<file path="config.mk">
export PLATFORM = asap7
export DESIGN_NAME = hilo_muldiv
export DESIGN_NICKNAME = d
export VERILOG_FILES = /design/src/rtl/hilo_muldiv_pkg.sv /design/src/rtl/hilo_muldiv_iter.sv /design/src/rtl/hilo_muldiv.sv
export SDC_FILE = /design/constraint.sdc
export NUM_CORES = 1
export LEC_CHECK = 0
export BUFFER_PORTS_ARGS = -buffer_cell BUFx2_ASAP7_75t_R
export CELL_PAD_IN_SITES_DETAIL_PLACEMENT = 2
export CELL_PAD_IN_SITES_GLOBAL_PLACEMENT = 2
export CORE_MARGIN = 1
export CORE_UTILIZATION = 45
export CORNER = WC
export CTS_CLUSTER_SIZE = 20
export DETAILED_ROUTE_END_ITERATION = 10
export PLACE_DENSITY = 0.95
export SLEW_MARGIN = 15
export SYNTH_ARGS = -nofsm -noshare
export SYNTH_HDL_FRONTEND = slang
export SYNTH_SLANG_ARGS = --single-unit
</file>
<file path="constraint.sdc">
# times in ps, capacitances in fF
create_clock -name clk -period 1465 [get_ports clk]
set_input_delay 146.5 -clock clk [delete_from_list [all_inputs] [get_ports clk]]
set_output_delay 146.5 -clock clk [all_outputs]
set_load 2 [all_outputs]
</file>
<file path="src/rtl/hilo_muldiv_pkg.sv">
// Shared encodings and defaults for the HI/LO multiply/divide unit.
//   op encodings   : MULT/MULTU/DIV/DIVU as presented on op
//   state encodings: sequencer states of hilo_muldiv
//   defaults       : operand width and iteration-counter width
package hilo_muldiv_pkg;

  localparam int unsigned MD_WIDTH = 32;
  localparam int unsigned MD_CNT_W = 6;

  localparam logic [1:0] OP_MULT  = 2'b00;
  localparam logic [1:0] OP_MULTU = 2'b01;
  localparam logic [1:0] OP_DIV   = 2'b10;
  localparam logic [1:0] OP_DIVU  = 2'b11;

  localparam logic [1:0] ST_IDLE = 2'd0;
  localparam logic [1:0] ST_CALC = 2'd1;
  localparam logic [1:0] ST_FIX  = 2'd2;

endpackage : hilo_muldiv_pkg

</file>
<file path="src/rtl/hilo_muldiv_iter.sv">
// One iteration of the unsigned magnitude datapath (purely combinational).
//   is_div_i  : 0 = shift-add multiply step, 1 = restoring divide step
//   acc_hi_i  : upper accumulator (partial product high / partial remainder)
//   acc_lo_i  : lower accumulator (multiplier bits / dividend-quotient bits)
//   opnd_i    : multiplicand (multiply) or divisor (divide) magnitude
//   nxt_hi_c  : upper accumulator after this step
//   nxt_lo_c  : lower accumulator after this step
module hilo_muldiv_iter #(
  parameter int unsigned WIDTH = 32
) (
  input  logic             is_div_i,
  input  logic [WIDTH-1:0] acc_hi_i,
  input  logic [WIDTH-1:0] acc_lo_i,
  input  logic [WIDTH-1:0] opnd_i,
  output logic [WIDTH-1:0] nxt_hi_c,
  output logic [WIDTH-1:0] nxt_lo_c
);

  logic [WIDTH:0] mul_sum;
  logic [WIDTH:0] div_shift;
  logic [WIDTH:0] div_diff;

  // Multiply: add multiplicand when the current multiplier LSB is set,
  // then shift the whole 2*WIDTH product right by one.
  // Divide: shift remainder:dividend left by one, trial-subtract the divisor
  // and keep the difference only when it did not borrow.
  always_comb begin
    mul_sum   = {1'b0, acc_hi_i} + (acc_lo_i[0] ? {1'b0, opnd_i} : '0);
    div_shift = {acc_hi_i, acc_lo_i[WIDTH-1]};
    div_diff  = div_shift - {1'b0, opnd_i};
    nxt_hi_c  = mul_sum[WIDTH:1];
    nxt_lo_c  = {mul_sum[0], acc_lo_i[WIDTH-1:1]};
    if (is_div_i) begin
      if (!div_diff[WIDTH]) begin
        nxt_hi_c = div_diff[WIDTH-1:0];
        nxt_lo_c = {acc_lo_i[WIDTH-2:0], 1'b1};
      end else begin
        nxt_hi_c = div_shift[WIDTH-1:0];
        nxt_lo_c = {acc_lo_i[WIDTH-2:0], 1'b0};
      end
    end
  end

endmodule : hilo_muldiv_iter

</file>
<file path="src/rtl/hilo_muldiv.sv">
// Iterative multiply/divide unit owning the architectural HI/LO registers.
//   clk, rst_n : core clock, asynchronous active-low reset
//   start, op  : launch MULT/MULTU/DIV/DIVU on a (rs) and b (rt)
//   mthi, mtlo : write a into HI / LO when idle
//   mfhi, mflo : core reads HI / LO this cycle (stall only)
//   hi, lo     : HI / LO registers
//   busy       : operation in flight
//   done       : one-cycle pulse after HI/LO receive a result
//   stall      : combinational hold request to the core
module hilo_muldiv
  import hilo_muldiv_pkg::*;
#(
  parameter int unsigned WIDTH = MD_WIDTH,
  parameter int unsigned CNT_W = MD_CNT_W
) (
  input  logic             clk,
  input  logic             rst_n,
  input  logic             start,
  input  logic [1:0]       op,
  input  logic [WIDTH-1:0] a,
  input  logic [WIDTH-1:0] b,
  input  logic             mthi,
  input  logic             mtlo,
  input  logic             mfhi,
  input  logic             mflo,
  output logic [WIDTH-1:0] hi,
  output logic [WIDTH-1:0] lo,
  output logic             busy,
  output logic             done,
  output logic             stall
);

  logic [1:0]         state_q,  state_d;
  logic [CNT_W-1:0]   cnt_q,    cnt_d;
  logic [WIDTH-1:0]   acc_hi_q, acc_hi_d;
  logic [WIDTH-1:0]   acc_lo_q, acc_lo_d;
  logic [WIDTH-1:0]   opnd_q,   opnd_d;
  logic [WIDTH-1:0]   a_orig_q, a_orig_d;
  logic               is_div_q, is_div_d;
  logic               neg_q,    neg_d;     // product / quotient sign
  logic               rneg_q,   rneg_d;    // remainder sign
  logic               bzero_q,  bzero_d;
  logic [WIDTH-1:0]   hi_q,     hi_d;
  logic [WIDTH-1:0]   lo_q,     lo_d;
  logic               done_q,   done_d;

  logic               op_signed;
  logic [WIDTH-1:0]   a_mag;
  logic [WIDTH-1:0]   b_mag;
  logic [WIDTH-1:0]   iter_hi;
  logic [WIDTH-1:0]   iter_lo;
  logic [2*WIDTH-1:0] prod;
  logic [WIDTH-1:0]   quo;
  logic [WIDTH-1:0]   rem;

  // Operand magnitudes: signed ops negate negative inputs.
  assign op_signed = ~op[0];
  assign a_mag = (op_signed && a[WIDTH-1]) ? (~a + WIDTH'(1)) : a;
  assign b_mag = (op_signed && b[WIDTH-1]) ? (~b + WIDTH'(1)) : b;

  hilo_muldiv_iter #(
    .WIDTH (WIDTH)
  ) u_iter (
    .is_div_i (is_div_q),
    .acc_hi_i (acc_hi_q),
    .acc_lo_i (acc_lo_q),
    .opnd_i   (opnd_q),
    .nxt_hi_c (iter_hi),
    .nxt_lo_c (iter_lo)
  );

  // Next-state and datapath control.
  always_comb begin
    state_d  = state_q;
    cnt_d    = cnt_q;
    acc_hi_d = acc_hi_q;
    acc_lo_d = acc_lo_q;
    opnd_d   = opnd_q;
    a_orig_d = a_orig_q;
    is_div_d = is_div_q;
    neg_d    = neg_q;
    rneg_d   = rneg_q;
    bzero_d  = bzero_q;
    hi_d     = hi_q;
    lo_d     = lo_q;
    done_d   = 1'b0;
    prod     = {acc_hi_q, acc_lo_q};
    quo      = acc_lo_q;
    rem      = acc_hi_q;

    case (state_q)
      ST_IDLE: begin
        if (start) begin
          // Multiply keeps multiplier in acc_lo; divide keeps dividend there.
          is_div_d = op[1];
          neg_d    = op_signed & (a[WIDTH-1] ^ b[WIDTH-1]);
          rneg_d   = op_signed & a[WIDTH-1];
          bzero_d  = (b == '0);
          a_orig_d = a;
          acc_hi_d = '0;
          acc_lo_d = op[1] ? a_mag : b_mag;
          opnd_d   = op[1] ? b_mag : a_mag;
          cnt_d    = '0;
          state_d  = ST_CALC;
        end else begin
          if (mthi) hi_d = a;
          if (mtlo) lo_d = a;
        end
      end

      ST_CALC: begin
        // WIDTH iteration cycles, then one settle cycle at cnt == WIDTH.
        if (cnt_q == CNT_W'(WIDTH)) begin
          state_d = ST_FIX;
        end else begin
          acc_hi_d = iter_hi;
          acc_lo_d = iter_lo;
          cnt_d    = cnt_q + CNT_W'(1);
        end
      end

      ST_FIX: begin
        if (is_div_q) begin
          if (neg_q)  quo = ~acc_lo_q + WIDTH'(1);
          if (rneg_q) rem = ~acc_hi_q + WIDTH'(1);
          if (bzero_q) begin
            lo_d = '1;
            hi_d = a_orig_q;
          end else begin
            lo_d = quo;
            hi_d = rem;
          end
        end else begin
          if (neg_q) prod = ~{acc_hi_q, acc_lo_q} + (2*WIDTH)'(1);
          hi_d = prod[2*WIDTH-1:WIDTH];
          lo_d = prod[WIDTH-1:0];
        end
        done_d  = 1'b1;
        state_d = ST_IDLE;
      end

      default: state_d = ST_IDLE;
    endcase
  end

  // State and datapath registers.
  always_ff @(posedge clk or negedge rst_n) begin
    if (!rst_n) begin
      state_q  <= ST_IDLE;
      cnt_q    <= '0;
      acc_hi_q <= '0;
      acc_lo_q <= '0;
      opnd_q   <= '0;
      a_orig_q <= '0;
      is_div_q <= 1'b0;
      neg_q    <= 1'b0;
      rneg_q   <= 1'b0;
      bzero_q  <= 1'b0;
      hi_q     <= '0;
      lo_q     <= '0;
      done_q   <= 1'b0;
    end else begin
      state_q  <= state_d;
      cnt_q    <= cnt_d;
      acc_hi_q <= acc_hi_d;
      acc_lo_q <= acc_lo_d;
      opnd_q   <= opnd_d;
      a_orig_q <= a_orig_d;
      is_div_q <= is_div_d;
      neg_q    <= neg_d;
      rneg_q   <= rneg_d;
      bzero_q  <= bzero_d;
      hi_q     <= hi_d;
      lo_q     <= lo_d;
      done_q   <= done_d;
    end
  end

  assign hi    = hi_q;
  assign lo    = lo_q;
  assign done  = done_q;
  assign busy  = (state_q != ST_IDLE);
  // Any core request that touches HI/LO must wait while an op is in flight.
  assign stall = busy & (start | mthi | mtlo | mfhi | mflo);

endmodule : hilo_muldiv

</file>
Word-level counts from Yosys, hierarchy flattened --
Index checks and enable logic that the tools add are counted.
Word-level totals: register bits 205, input bits 73, output and inout port bits 67, word-level logic and storage cells 91
Operators by class: $add $sub $neg 8, equality and inequality tests 9, multiplexer cells 35, bitwise operators 14, reduce and logical (&&, ||, !) cells 12
Operators by type and width (number):
- 32-bit two-way mux | 22
- 32-bit case mux with 2 select lines | 4
- 32-bit by 1-bit adder with 32-bit output (second input constant) | 4
- 32-bit inverter | 4
- 64-bit by 1-bit adder with 64-bit output (second input constant) | 1
- 64-bit two-way mux | 1
- 64-bit inverter | 1
- 32-bit by 33-bit adder with 33-bit output | 1
- 33-bit by 32-bit subtractor with 33-bit output | 1
- 32-bit logical NOT | 1
- 6-bit two-way mux | 2
- 2-bit != test (second input constant) | 6
- 6-bit case mux with 2 select lines | 1
- 3-bit AND reduction | 3
- 6-bit by 1-bit adder with 6-bit output (second input constant) | 1
- 6-bit == test (second input constant) | 1
- 2-bit nonzero test | 3
- 2-bit two-way mux | 2
- 1-bit OR | 4
- 2-bit case mux with 2 select lines | 1
- 2-bit AND reduction | 2
- 1-bit AND | 3
- 2-bit by 1-bit == test with 1-bit output (second input constant) | 1
- 2-bit == test (second input constant) | 1
- other kinds (5) | 7

Depth between registers and ports, before layout --
Gate-level depths: netlist (run 1).
word-level depth 6, depth in mapped cells 18

Modules after synthesis --
Synthesis (run 1) repeated with hierarchy kept, for this count alone.
Second synthesis, totals: cells, all modules 2770, area, all modules 335.967 µm²
Modules (own cells, without submodules):
- hilo_muldiv | times used 1, cells each 1717, area each 222.695 µm²
- hilo_muldiv_iter | times used 1, cells each 1053, area each 113.272 µm²

Worst setup path after synthesis (run 1) --
Ideal clock, no wire load.
kind flip-flop to flip-flop, from reg acc_lo_q[0], to reg acc_hi_q[29], library setup time 33.3 ps, data arrival time 901.3 ps, required time 1431.7 ps, path slack 530.4 ps, cell stages (with the launch flop) 19, path buffers 7, period minus slack after synthesis 934.6 ps, cell sequence DFFASRHQNx1 -> BUFx2 -> BUFx3 -> BUFx2 -> BUFx2 -> BUFx2 -> BUFx2 -> OR2x2 -> FAx1 -> OA211x2 -> OR4x1 -> AO31x2 -> AND4x1 -> OA21x2 -> AO21x1 -> XOR2x2 -> OA21x2 -> AO32x1 -> BUFx2
On the way: longest elaborated chain between the ends 5
RTL lines:
- start: declaration | RTL line hilo_muldiv.sv:36 | logic [WIDTH-1:0] acc_lo_q, acc_lo_d;
- start signal: assignment | RTL line hilo_muldiv.sv:166 | acc_lo_q <= acc_lo_d;
- 32-bit two-way mux | RTL line hilo_muldiv_iter.sv:28 | mul_sum = {1'b0, acc_hi_i} + (acc_lo_i[0] ? {1'b0, opnd_i} : '0);
- 32-bit by 33-bit adder with 33-bit output | RTL line hilo_muldiv_iter.sv:28
- 32-bit two-way mux | RTL line hilo_muldiv_iter.sv:33 | if (is_div_i) begin
- 32-bit two-way mux | RTL line hilo_muldiv.sv:113 | if (cnt_q == CNT_W'(WIDTH)) begin
- 32-bit case mux with 2 select lines | RTL line hilo_muldiv.sv:91 | case (state_q)
- end signal: assignment | RTL line hilo_muldiv.sv:165 | acc_hi_q <= acc_hi_d;
- end: declaration | RTL line hilo_muldiv.sv:35 | logic [WIDTH-1:0] acc_hi_q, acc_hi_d;
No other way between the ends. The select of a mux whose other input is x is not followed. A chain may end at the register's enable or synchronous reset.

Worst setup path in the final report (run 1) --
from reg acc_hi_q[7], to reg acc_hi_q[4]
On the way: longest elaborated chain between the ends 5
RTL lines:
- 33-bit by 32-bit subtractor with 33-bit output | RTL line hilo_muldiv_iter.sv:30 | div_diff = div_shift - {1'b0, opnd_i};
- 32-bit two-way mux | RTL line hilo_muldiv_iter.sv:34 | if (!div_diff[WIDTH]) begin
- 32-bit two-way mux | RTL line hilo_muldiv_iter.sv:33
- 32-bit two-way mux | RTL line hilo_muldiv.sv:113
- 32-bit case mux with 2 select lines | RTL line hilo_muldiv.sv:91
No other way between the ends. The select of a mux whose other input is x is not followed.

==> results of run 1 <==
-- power by group --
group / internal (mW) / switching, mW / leakage, nW
Combinational: 0.239 / 0.214 / 3210
Sequential: 0.130 / 0.0386 / 532
Clock: 0.0605 / 0.0519 / 120
-- final timing paths --
| check | endpoint | cells past startpoint | slack (ps) |
|---|---|---|---|
| setup / recovery | acc_hi_q[4] | 10 | 517 |
| hold / removal | acc_lo_q[6] | 1 | 47 |
| setup reg to reg | acc_hi_q[4] | 10 | 517 |
| hold reg to reg | hi[25] | 1 | 86 |
| max in group asynchronous | lo[28] | 2 | 1190 |
| min in group clk | neg_q | 3 | 74 |
-- sequential cells by signal, summed over array words and instances, names as in the netlist, 2 cells and up --
register / count
cnt_q: 6
state_q: 2
a_orig_q: 32
opnd_q: 32
acc_lo_q: 32
hi: 32
acc_hi_q: 32
lo: 32
-- metrics by stage --
stage	hold WS (ps)	utilization [%]	area (um^2)	power, mW	setup slack, ps
CTS	46.6	48.2	332	0.723	549
detailed placement	85.8	47.4	327	0.608	557
finish	47.0	48.4	333	0.737	517
floorplan	80.4	-	322	0.547	530
global placement	84.8	47.4	327	0.596	566
global route	45.9	48.4	333	0.752	509
-- critical path, stage by stage (launching register included) --
cell         delay, ps
DFFASRHQNx1        177
INVx1              102
OA211x2             99
OA21x2              43
OA21x2              42
OR3x1               58
AO221x1             58
XNOR2x2            147
AND2x2              63
XNOR2x2             54
AO222x2             65
-- layer usage --
metal	vias to the layer above	wire [um]	global-route usage, %
M7	-	0	0
M6	0	0	0
M5	2	357	2.97
M4	214	1530	3.57
M3	2432	5530	33.4
M2	15300	3740	37.0
M1	8923	-	-
-- cells by family (layout without fill, tap and decap cells) --
kind of cell	count (synthesis)	count (layout)	synth area share [%]
fa+ha+maj	32	32	1.39
other cells	1	205	0.0140
compound gates	795	795	28.1
flops	205	205	24.8
simple gates	803	803	23.0
buf+inv	391	386	7.51
xor+xnor	295	295	15.1
-- placed cells by master (no fill, tap or decap), types with 7 or more instances in the layout --
cell type    synthesis  layout
AO222x2             10      10
OA22x2              21      21
NAND2x1            131     131
AND3x1              94      94
OA211x2            111     111
AND5x1              16      16
NOR2x1             166     166
OR4x1               17      17
AO221x1             35      35
INVx1              177     172
AOI211x1            11      11
OR3x1               96      96
AOI21x1             40      40
XNOR2x2            232     232
OAI21x1             34      34
BUFx2              202     168
OA21x2             131     131
BUFx16f              0      12
XOR2x2              62      62
TIEHIx1              1     205
OA31x2               8       8
AND4x1              44      44
OR2x2               52      52
AO22x1               8       8
DFFASRHQNx1        205     205
AO32x1              31      31
AND2x2             179     179
OAI22x1              9       9
MAJx2               30      30
AO31x2               7       7
AO21x1             317     317
AOI22x1             10      10
-- cell type report --
type	count	area share, %
Clock buffer	22	1.61
Tie cell	205	2.69
Inverter	178	2.38
Tap cell	243	2.13
Timing Repair Buffer	183	4.31
Clock inverter	3	0.101
Multi-Input combinational cell	1925	63.5
Sequential cell	205	23.3
==> results_dict.tcl, run 1 <==
set metrics [dict create \
    status "complete, no violations" \
    final_cell_count_no_fill 2964 \
    start_util_pct 45.4 \
    hold_viol_final 0 \
    ctsHoldBuffers 0 \
    cts_tree "built" \
    die_h_um 28.4 \
    max_freq_mhz 1060 \
    hpwlAfterDp_mm 8.10 \
    clk_latency_ps 126 \
    core-area_um2 689 \
    fin_crit_ps 948 \
    synth_most_common_cell "AO21x1" \
    syn_area_um2 313 \
    cellPowerDensity_nw_per_um2 2210 \
    clock-sinks 205 \
    async_flop_share_pct 100 \
    n_antenna_cell 0 \
    rr_startpoint "acc_hi_q[7]" \
    syn_to_final_growth_pct 6.56 \
    rsz0062_at_grt "false" \
    track_usage_pct 15.9 \
    final_layout_size_suffix_gt1_share_pct 39.1 \
    post_drt_via_cell_ratio 9.08 \
    setup_viol 0 \
    hold_class "input port to asynchronous set/reset pin" \
    skew_ps 14.3 \
    drcViolationCount 0 \
    fill_cells 4531 \
    vdd.ir_drop.worst_v 0.000917 \
    startpoint "acc_hi_q[7]" \
    dieArea_um2 804 \
    multi_input_area_um2 212 \
    synth_commonest_cells "317 x AO21x1, 232 x XNOR2x2, 205 x DFFASRHQNx1" \
    worst_pin_slew_ps 272 \
    path_max_fanout 37 \
    slew_viol_final 0 \
    path_clk_slew_ps 24 \
    endpoint_kind "flip-flop" \
    grt_pass1_wl_mm 15.6 \
    start_kind "flip-flop" \
    avgRoutedWirePerCell_um 3.76 \
    synth_top_area_share_pct 24.8 \
    first_pass_iters 4 \
    synth.avg_cell_area_um2 0.124 \
    cts_setup_buffers 0 \
    syn-instance-count 2522 \
    dpl.cell_count 2933 \
    overflow 0 \
    core.rowCount 97 \
    cts_buffer_depth 3 \
    critical_path_class "flip-flop to flip-flop" \
    fin_crit_sh_pct 64.7 \
    ys_seq_area_share_pct 24.8 \
    maxCapViolCount 0 \
    final_antenna_net_count 0 \
    drtIter0Drc 697 \
    ys_types 42 \
    arrival_ps 1056 \
    cts_root_buf "BUFx8" \
    numCtsBuffers 15 \
    grt_pass1_vias 24100 \
    vias 26900 \
    grt_max_degree 75 \
    ys_ff_latch 205 \
    synth_top_area_cell "DFFASRHQNx1" \
    worst_ep_required_time_ps 1574 \
    cts_resized 0 \
    io_pins 140 \
    die_x_um 28.4 \
    final-seq-area_um2 77.7 \
    routed_wirelength_mm 11.2 \
    port-buffer-count 139 \
    fin_tns_setup_ps 0 \
    ys_warn_count 1 \
    power.leakage_nw 3860 \
    routabilityCongestion 0.623 \
    synth_ff_type "DFFASRHQNx1" \
    synth.area.top_cells "DFFASRHQNx1 25%, XNOR2x2 12%, AO21x1 8.9%" \
    cts-htree-levels 1 \
    fin_nets 2788 \
    slew_headroom_pct 14.9 \
]
Note: power is estimated with default switching activity, not from simulation.
==> run 2: changes to the inputs <==
--- a/config.mk
+++ b/config.mk
@@ -9,11 +9,11 @@
 export CELL_PAD_IN_SITES_DETAIL_PLACEMENT = 2
 export CELL_PAD_IN_SITES_GLOBAL_PLACEMENT = 2
 export CORE_MARGIN = 1
-export CORE_UTILIZATION = 45
+export CORE_UTILIZATION = 37
 export CORNER = WC
 export CTS_CLUSTER_SIZE = 20
 export DETAILED_ROUTE_END_ITERATION = 10
-export PLACE_DENSITY = 0.95
+export PLACE_DENSITY = 0.89
 export SLEW_MARGIN = 15
 export SYNTH_ARGS = -nofsm -noshare
 export SYNTH_HDL_FRONTEND = slang
==> constraint.sdc (replaced) <==
# times in ps, capacitances in fF
create_clock -name clk -period 770 [get_ports clk]
set_input_delay 77 -clock clk [delete_from_list [all_inputs] [get_ports clk]]
set_output_delay 77 -clock clk [all_outputs]
set_load 2 [all_outputs]
==> run 2 against run 1 <==
  * Sequential share of layout area down 0.64 points
  * Combinational power up 98%
  * Sequential cell count unchanged
  * Count of clock-buffer cells in the layout unchanged
  * Non-clock buffer count up 114
  * Critical path type unchanged
==> results_dict.tcl, run 2 (synthesis gave the netlist of run 1 again) <==
set metrics [dict create \
    fin_crit_ps 745 \
    cts-htree-levels 1 \
    critical_path_class "flip-flop to flip-flop" \
    post-route-util_pct 40.9 \
    grt_max_degree 77 \
    dpl.cell_count 3068 \
    skew_ps 13.0 \
    endpoint_kind "flip-flop" \
    core.rowCount 107 \
    fill_cells 5220 \
    status "complete, no violations" \
    hold_class "input port to flip-flop" \
    max_freq_mhz 1340 \
    cts_buffer_depth 3 \
    multi_input_area_um2 212 \
    final_common_cell "AO21x1" \
    final_cell_mix "317 x AO21x1, 273 x BUFx2, 232 x XNOR2x2" \
    vdd.ir_drop.worst_v 0.00147 \
    p_total_mw 1.41 \
    start_util_pct 37.3 \
    maxCapViolCount 0 \
    slew_viol_final 0 \
    power.leakage_nw 4060 \
    overflow 0 \
    hold_viol_final 0 \
    fin_nets 2902 \
    routed_wirelength_mm 10.9 \
    final_layout_size_suffix_gt1_share_pct 41.5 \
    slew_headroom_pct 18.1 \
    worst_ep_required_time_ps 856 \
    worstHoldStart "a[16]" \
    io_pins 140 \
    path_clk_slew_ps 23 \
    core-area_um2 838 \
    grt_pass1_wl_mm 15.6 \
    cellPowerDensity_nw_per_um2 4120 \
    fin_tns_setup_ps 0 \
    start_kind "flip-flop" \
    track_usage_pct 13.1 \
    first_pass_iters 4 \
    cts_root_buf "BUFx8" \
    hold_ws_ps 7.96 \
    cts_tree "built" \
    final_antenna_net_count 0 \
    reg2reg_depth 13 \
    setup_viol 0 \
    fin_crit_sh_pct 96.7 \
    routabilityCongestion 0.651 \
    path_max_fanout 29 \
    drcViolationCount 0 \
    ff2ff_setup_slack_ps 25 \
    grt_pass1_vias 24600 \
    final_cell_count_no_fill 3103 \
    numCtsBuffers 15 \
    final-seq-area_um2 77.7 \
    holdPathStages 2 \
    hpwlAfterDp_mm 8.28 \
    clk_latency_ps 127 \
    die_x_um 31.1 \
    arrival_ps 831 \
    rsz0062_at_grt "false" \
    reg2reg_to "acc_hi_q[28]" \
    avgRoutedWirePerCell_um 3.51 \
    vias 27000 \
    die_h_um 31.1 \
    port-buffer-count 139 \
    holdPathEnd "a_orig_q[16]" \
    worst_pin_slew_ps 262 \
    n_antenna_cell 0 \
    syn_to_final_growth_pct 9.57 \
    rr_startpoint "acc_lo_q[0]" \
    post_drt_via_cell_ratio 8.70 \
    dieArea_um2 966 \
    clock-sinks 205 \
    drtIter0Drc 643 \
]
-- run 2: cell types whose count changed in the layout (fill, tap and decap cells not counted) --
| cell | change |
|---|---|
| INVx3 | -1 |
| BUFx6f | +6 |
| BUFx10 | -3 |
| BUFx2 | +105 |
| BUFx5 | +2 |
| BUFx8 | +3 |
| BUFx12 | -2 |
| BUFx3 | +2 |
| INVx4 | +1 |
| BUFx12f | +1 |
-- run 2: worst max-delay path by stage --
stage,start,end,cells after the start
floorplan,acc_lo_q[0],acc_hi_q[27],17
CTS,opnd_q[0],acc_hi_q[8],13
global route,acc_lo_q[0],acc_hi_q[27],12
finish,acc_lo_q[0],acc_hi_q[28],13
detailed placement,opnd_q[0],acc_hi_q[8],13
global placement,opnd_q[0],acc_hi_q[8],13
-- run 2: power by group --
part | leakage, nW | switching, mW | internal (mW)
Combinational | 3410 | 0.428 | 0.471
Sequential | 532 | 0.0462 | 0.246
Clock | 120 | 0.100 | 0.116
Total | 4060 | 0.575 | 0.834
-- run 2: cell type report --
class | count | share of cell area (%)
clock buffers | 22 | 1.58
clock inverters | 3 | 0.102
inverters | 178 | 2.31
multi-input cells | 1925 | 61.7
flip-flops and latches | 205 | 22.7
well taps | 268 | 2.28
tie cells | 205 | 2.62
repair buffers | 297 | 6.71
-- run 2: per-stage QoR --
stage | setup WS (ps) | cell area, um^2
floorplan | -11.1 | 323
global placement | 30.8 | 336
detailed placement | 19.2 | 336
CTS | 14.0 | 342
global route | 3.00 | 343
finish | 25.2 | 343
-- run 2: timing repair --
item / 4_1_cts / 5_1_grt
setup buffers: 0 / 2
setup endpoints to repair: 0 / 5
resized for setup: 0 / 1
hold buffers: 7 / 1
endpoints found under the hold margin: 69 / 1
-- run 2: worst max-delay path, stage by stage (launching register included) --
cell and delay, ps:
DFFASRHQNx1 101, BUFx6f 44, BUFx6f 43, BUFx2 62, NOR2x1 26, XNOR2x2 60, AO32x1 60, AND2x2 42
NAND2x1 16, OA21x2 40, OAI21x1 37, AO221x1 60, XOR2x2 52, AO221x1 39
-- run 2: metal layers --
layer | wire length [um] | vias to the layer above | track usage [%]
M1 | - | 9150 | -
M2 | 3750 | 15600 | 29.7
M3 | 5530 | 2075 | 28.3
M4 | 1320 | 199 | 2.78
M5 | 288 | 0 | 2.47
M6 | 0 | 0 | 0
M7 | 0 | - | 0
==> run 3: changes to the inputs <==
--- a/config.mk
+++ b/config.mk
@@ -5,16 +5,15 @@
 export SDC_FILE = /design/constraint.sdc
 export NUM_CORES = 1
 export LEC_CHECK = 0
-export BUFFER_PORTS_ARGS = -buffer_cell BUFx2_ASAP7_75t_R
 export CELL_PAD_IN_SITES_DETAIL_PLACEMENT = 2
 export CELL_PAD_IN_SITES_GLOBAL_PLACEMENT = 2
 export CORE_MARGIN = 1
-export CORE_UTILIZATION = 37
+export CORE_UTILIZATION = 39
 export CORNER = WC
 export CTS_CLUSTER_SIZE = 20
 export DETAILED_ROUTE_END_ITERATION = 10
-export PLACE_DENSITY = 0.89
-export SLEW_MARGIN = 15
+export DONT_BUFFER_PORTS = 1
+export PLACE_DENSITY = 0.9
 export SYNTH_ARGS = -nofsm -noshare
 export SYNTH_HDL_FRONTEND = slang
 export SYNTH_SLANG_ARGS = --single-unit
==> run 3 against run 2 <==
  * First-iteration DRC count grew 11%
  * Combinational power down 1%
  * Cell area decreased by 2.1%
  * Non-clock buffer count fell by 108
  * Fmax shrank 1.8%
  * Clock power is 4% higher
  * Largest power group unchanged
==> results_dict.tcl, run 3 (synthesis gave the netlist of run 1 again) <==
set metrics [dict create \
    maxCapViolCount 0 \
    endpoint_kind "flip-flop" \
    post_drt_via_cell_ratio 8.99 \
    multi_input_area_um2 212 \
    ff2ff_setup_slack_ps 12 \
    final_cell_mix "317 x AO21x1, 232 x XNOR2x2, 205 x DFFASRHQNx1, 205 x TIEHIx1, 179 x AND2x2" \
    final_common_cell "AO21x1" \
    power.leakage_nw 3910 \
    cp_slowest_cell "DFFASRHQNx1" \
    worst_pin_slew_ps 302 \
    crit_buf_inv 2 \
    final_antenna_net_count 0 \
    clk_latency_ps 126 \
    path_delay_family "compound AO/OA/AOI/OAI gates" \
    final-seq-area_um2 77.7 \
    core-area_um2 793 \
    hold_viol_final 0 \
    fin_crit_ps 758 \
    grt_pass1_vias 24200 \
    cts_root_buf "BUFx8" \
    arrival_ps 848 \
    hold_ws_ps 0.617 \
    fill_cells 4914 \
    clock-sinks 205 \
    die_x_um 30.3 \
    first_pass_iters 6 \
    reg2reg_to "acc_hi_q[31]" \
    start_kind "flip-flop" \
    route.layer.m2.wl_mm 3.69 \
    avgRoutedWirePerCell_um 3.81 \
    n_antenna_cell 0 \
    slew_headroom_pct 5.47 \
    cpPeakStageDelay_ps 100 \
    path_clk_slew_ps 21 \
    hpwlAfterDp_mm 8.03 \
    status "complete, no violations" \
    die_h_um 30.3 \
    hold_class "input port to flip-flop" \
    rsz0062_at_grt "false" \
    fin_crit_sh_pct 98.5 \
    vdd.ir_drop.worst_v 0.00183 \
    io_pins 140 \
    start_util_pct 39.4 \
    cts_tree "built" \
    routabilityCongestion 0.611 \
    syn_to_final_growth_pct 7.30 \
    cts_buffer_depth 3 \
    grt_max_degree 206 \
    port-buffer-count 0 \
    cts-htree-levels 1 \
    rr_startpoint "opnd_q[0]" \
    holdPathStages 2 \
    routed_wirelength_mm 11.4 \
    max_freq_mhz 1320 \
    stdcell_area_um2 336 \
    startpoint "opnd_q[0]" \
    vias 26900 \
    skew_ps 11.8 \
    dieArea_um2 919 \
    worst_ep_required_time_ps 860 \
    path_max_fanout 26 \
    drtIter0Drc 712 \
    worstHoldStart "op[1]" \
    cellPowerDensity_nw_per_um2 4210 \
    fin_nets 2795 \
    holdPathEnd "acc_lo_q[12]" \
    crit_chain "INVx2 > AND2x2 > FAx1 > MAJx2 > OA211x2 > OA21x2 > OR3x1 > AO221x1 > XNOR2x2 > BUFx6f > AND5x1 > OA21x2 > AND2x2" \
    track_usage_pct 14.2 \
    wl_m3_mm 5.78 \
    placed_cell_area_um2 323 \
    overflow 0 \
    setup_viol 0 \
    drcViolationCount 0 \
    m4_length_mm 1.54 \
    critical_path_class "flip-flop to flip-flop" \
    final_layout_size_suffix_gt1_share_pct 39.3 \
    numCtsBuffers 16 \
    reg2reg_depth 13 \
    p_total_mw 1.41 \
    slew_viol_final 0 \
    core.rowCount 104 \
    grt_pass1_wl_mm 16.0 \
]
-- run 3: cell types whose count changed in the layout (fill, tap and decap cells not counted), moves of 3 or more --
cell	previous run	this run
BUFx2	273	171
BUFx5	7	3
BUFx8	8	4
BUFx24	0	3
-- run 3: what timing repair did --
action                                  4_1_cts  5_1_grt
endpoints found under the setup margin        0        8
endpoints found under the hold margin       288       68
hold buffers                                 63        4
setup buffers                                 0        1
-- run 3: cell type report --
cell class / instances / share of cell area [%]
Multi-Input combinational cell: 1925 / 63.0
Sequential cell: 205 / 23.2
Timing Repair Buffer: 189 / 4.67
Tie cell: 205 / 2.67
Inverter: 178 / 2.36
Tap cell: 261 / 2.27
Clock buffer: 23 / 1.73
Clock inverter: 4 / 0.0999
-- run 3: power by group --
group | total [mW] | leakage (nW) | switching [mW] | internal, mW
combinational | 0.890 | 3250 | 0.419 | 0.468
sequential | 0.297 | 532 | 0.0497 | 0.246
clock | 0.226 | 129 | 0.101 | 0.124
-- run 3: stage by stage --
stage | util [%] | setup TNS [ps] | cells | setup slack (ps)
6_report | 42.3 | 0 | 2990 | 11.7
5_1_grt | 42.3 | 0 | 2990 | 0.625
4_1_cts | 42.1 | 0 | 2982 | 7.36
3_5_place_dp | 40.7 | 0 | 2892 | 16.4
3_3_place_gp | 40.7 | 0 | 2892 | 27.2
2_1_floorplan | - | -13.4 | 2726 | -11.1
-- run 3: per-layer routing --
| layer | share of wire (%) | global-route usage [%] |
|---|---|---|
| M4 | 13 | 4.21 |
| M3 | 51 | 30.5 |
| M6 | 0.14 | 0 |
| M5 | 3.2 | 2.98 |
| M2 | 32 | 31.1 |
| M7 | 0 | 0 |
-- run 3: how the worst max path moves through the flow --
stage	to	slack, ps	cells past startpoint
final	acc_hi_q[31]	12	13
after global routing	acc_hi_q[31]	0.6	13
after global placement	acc_hi_q[31]	27	13
after CTS	acc_hi_q[31]	7	13
after floorplan	acc_hi_q[27]	-11	17
after detailed placement	acc_hi_q[31]	16	13
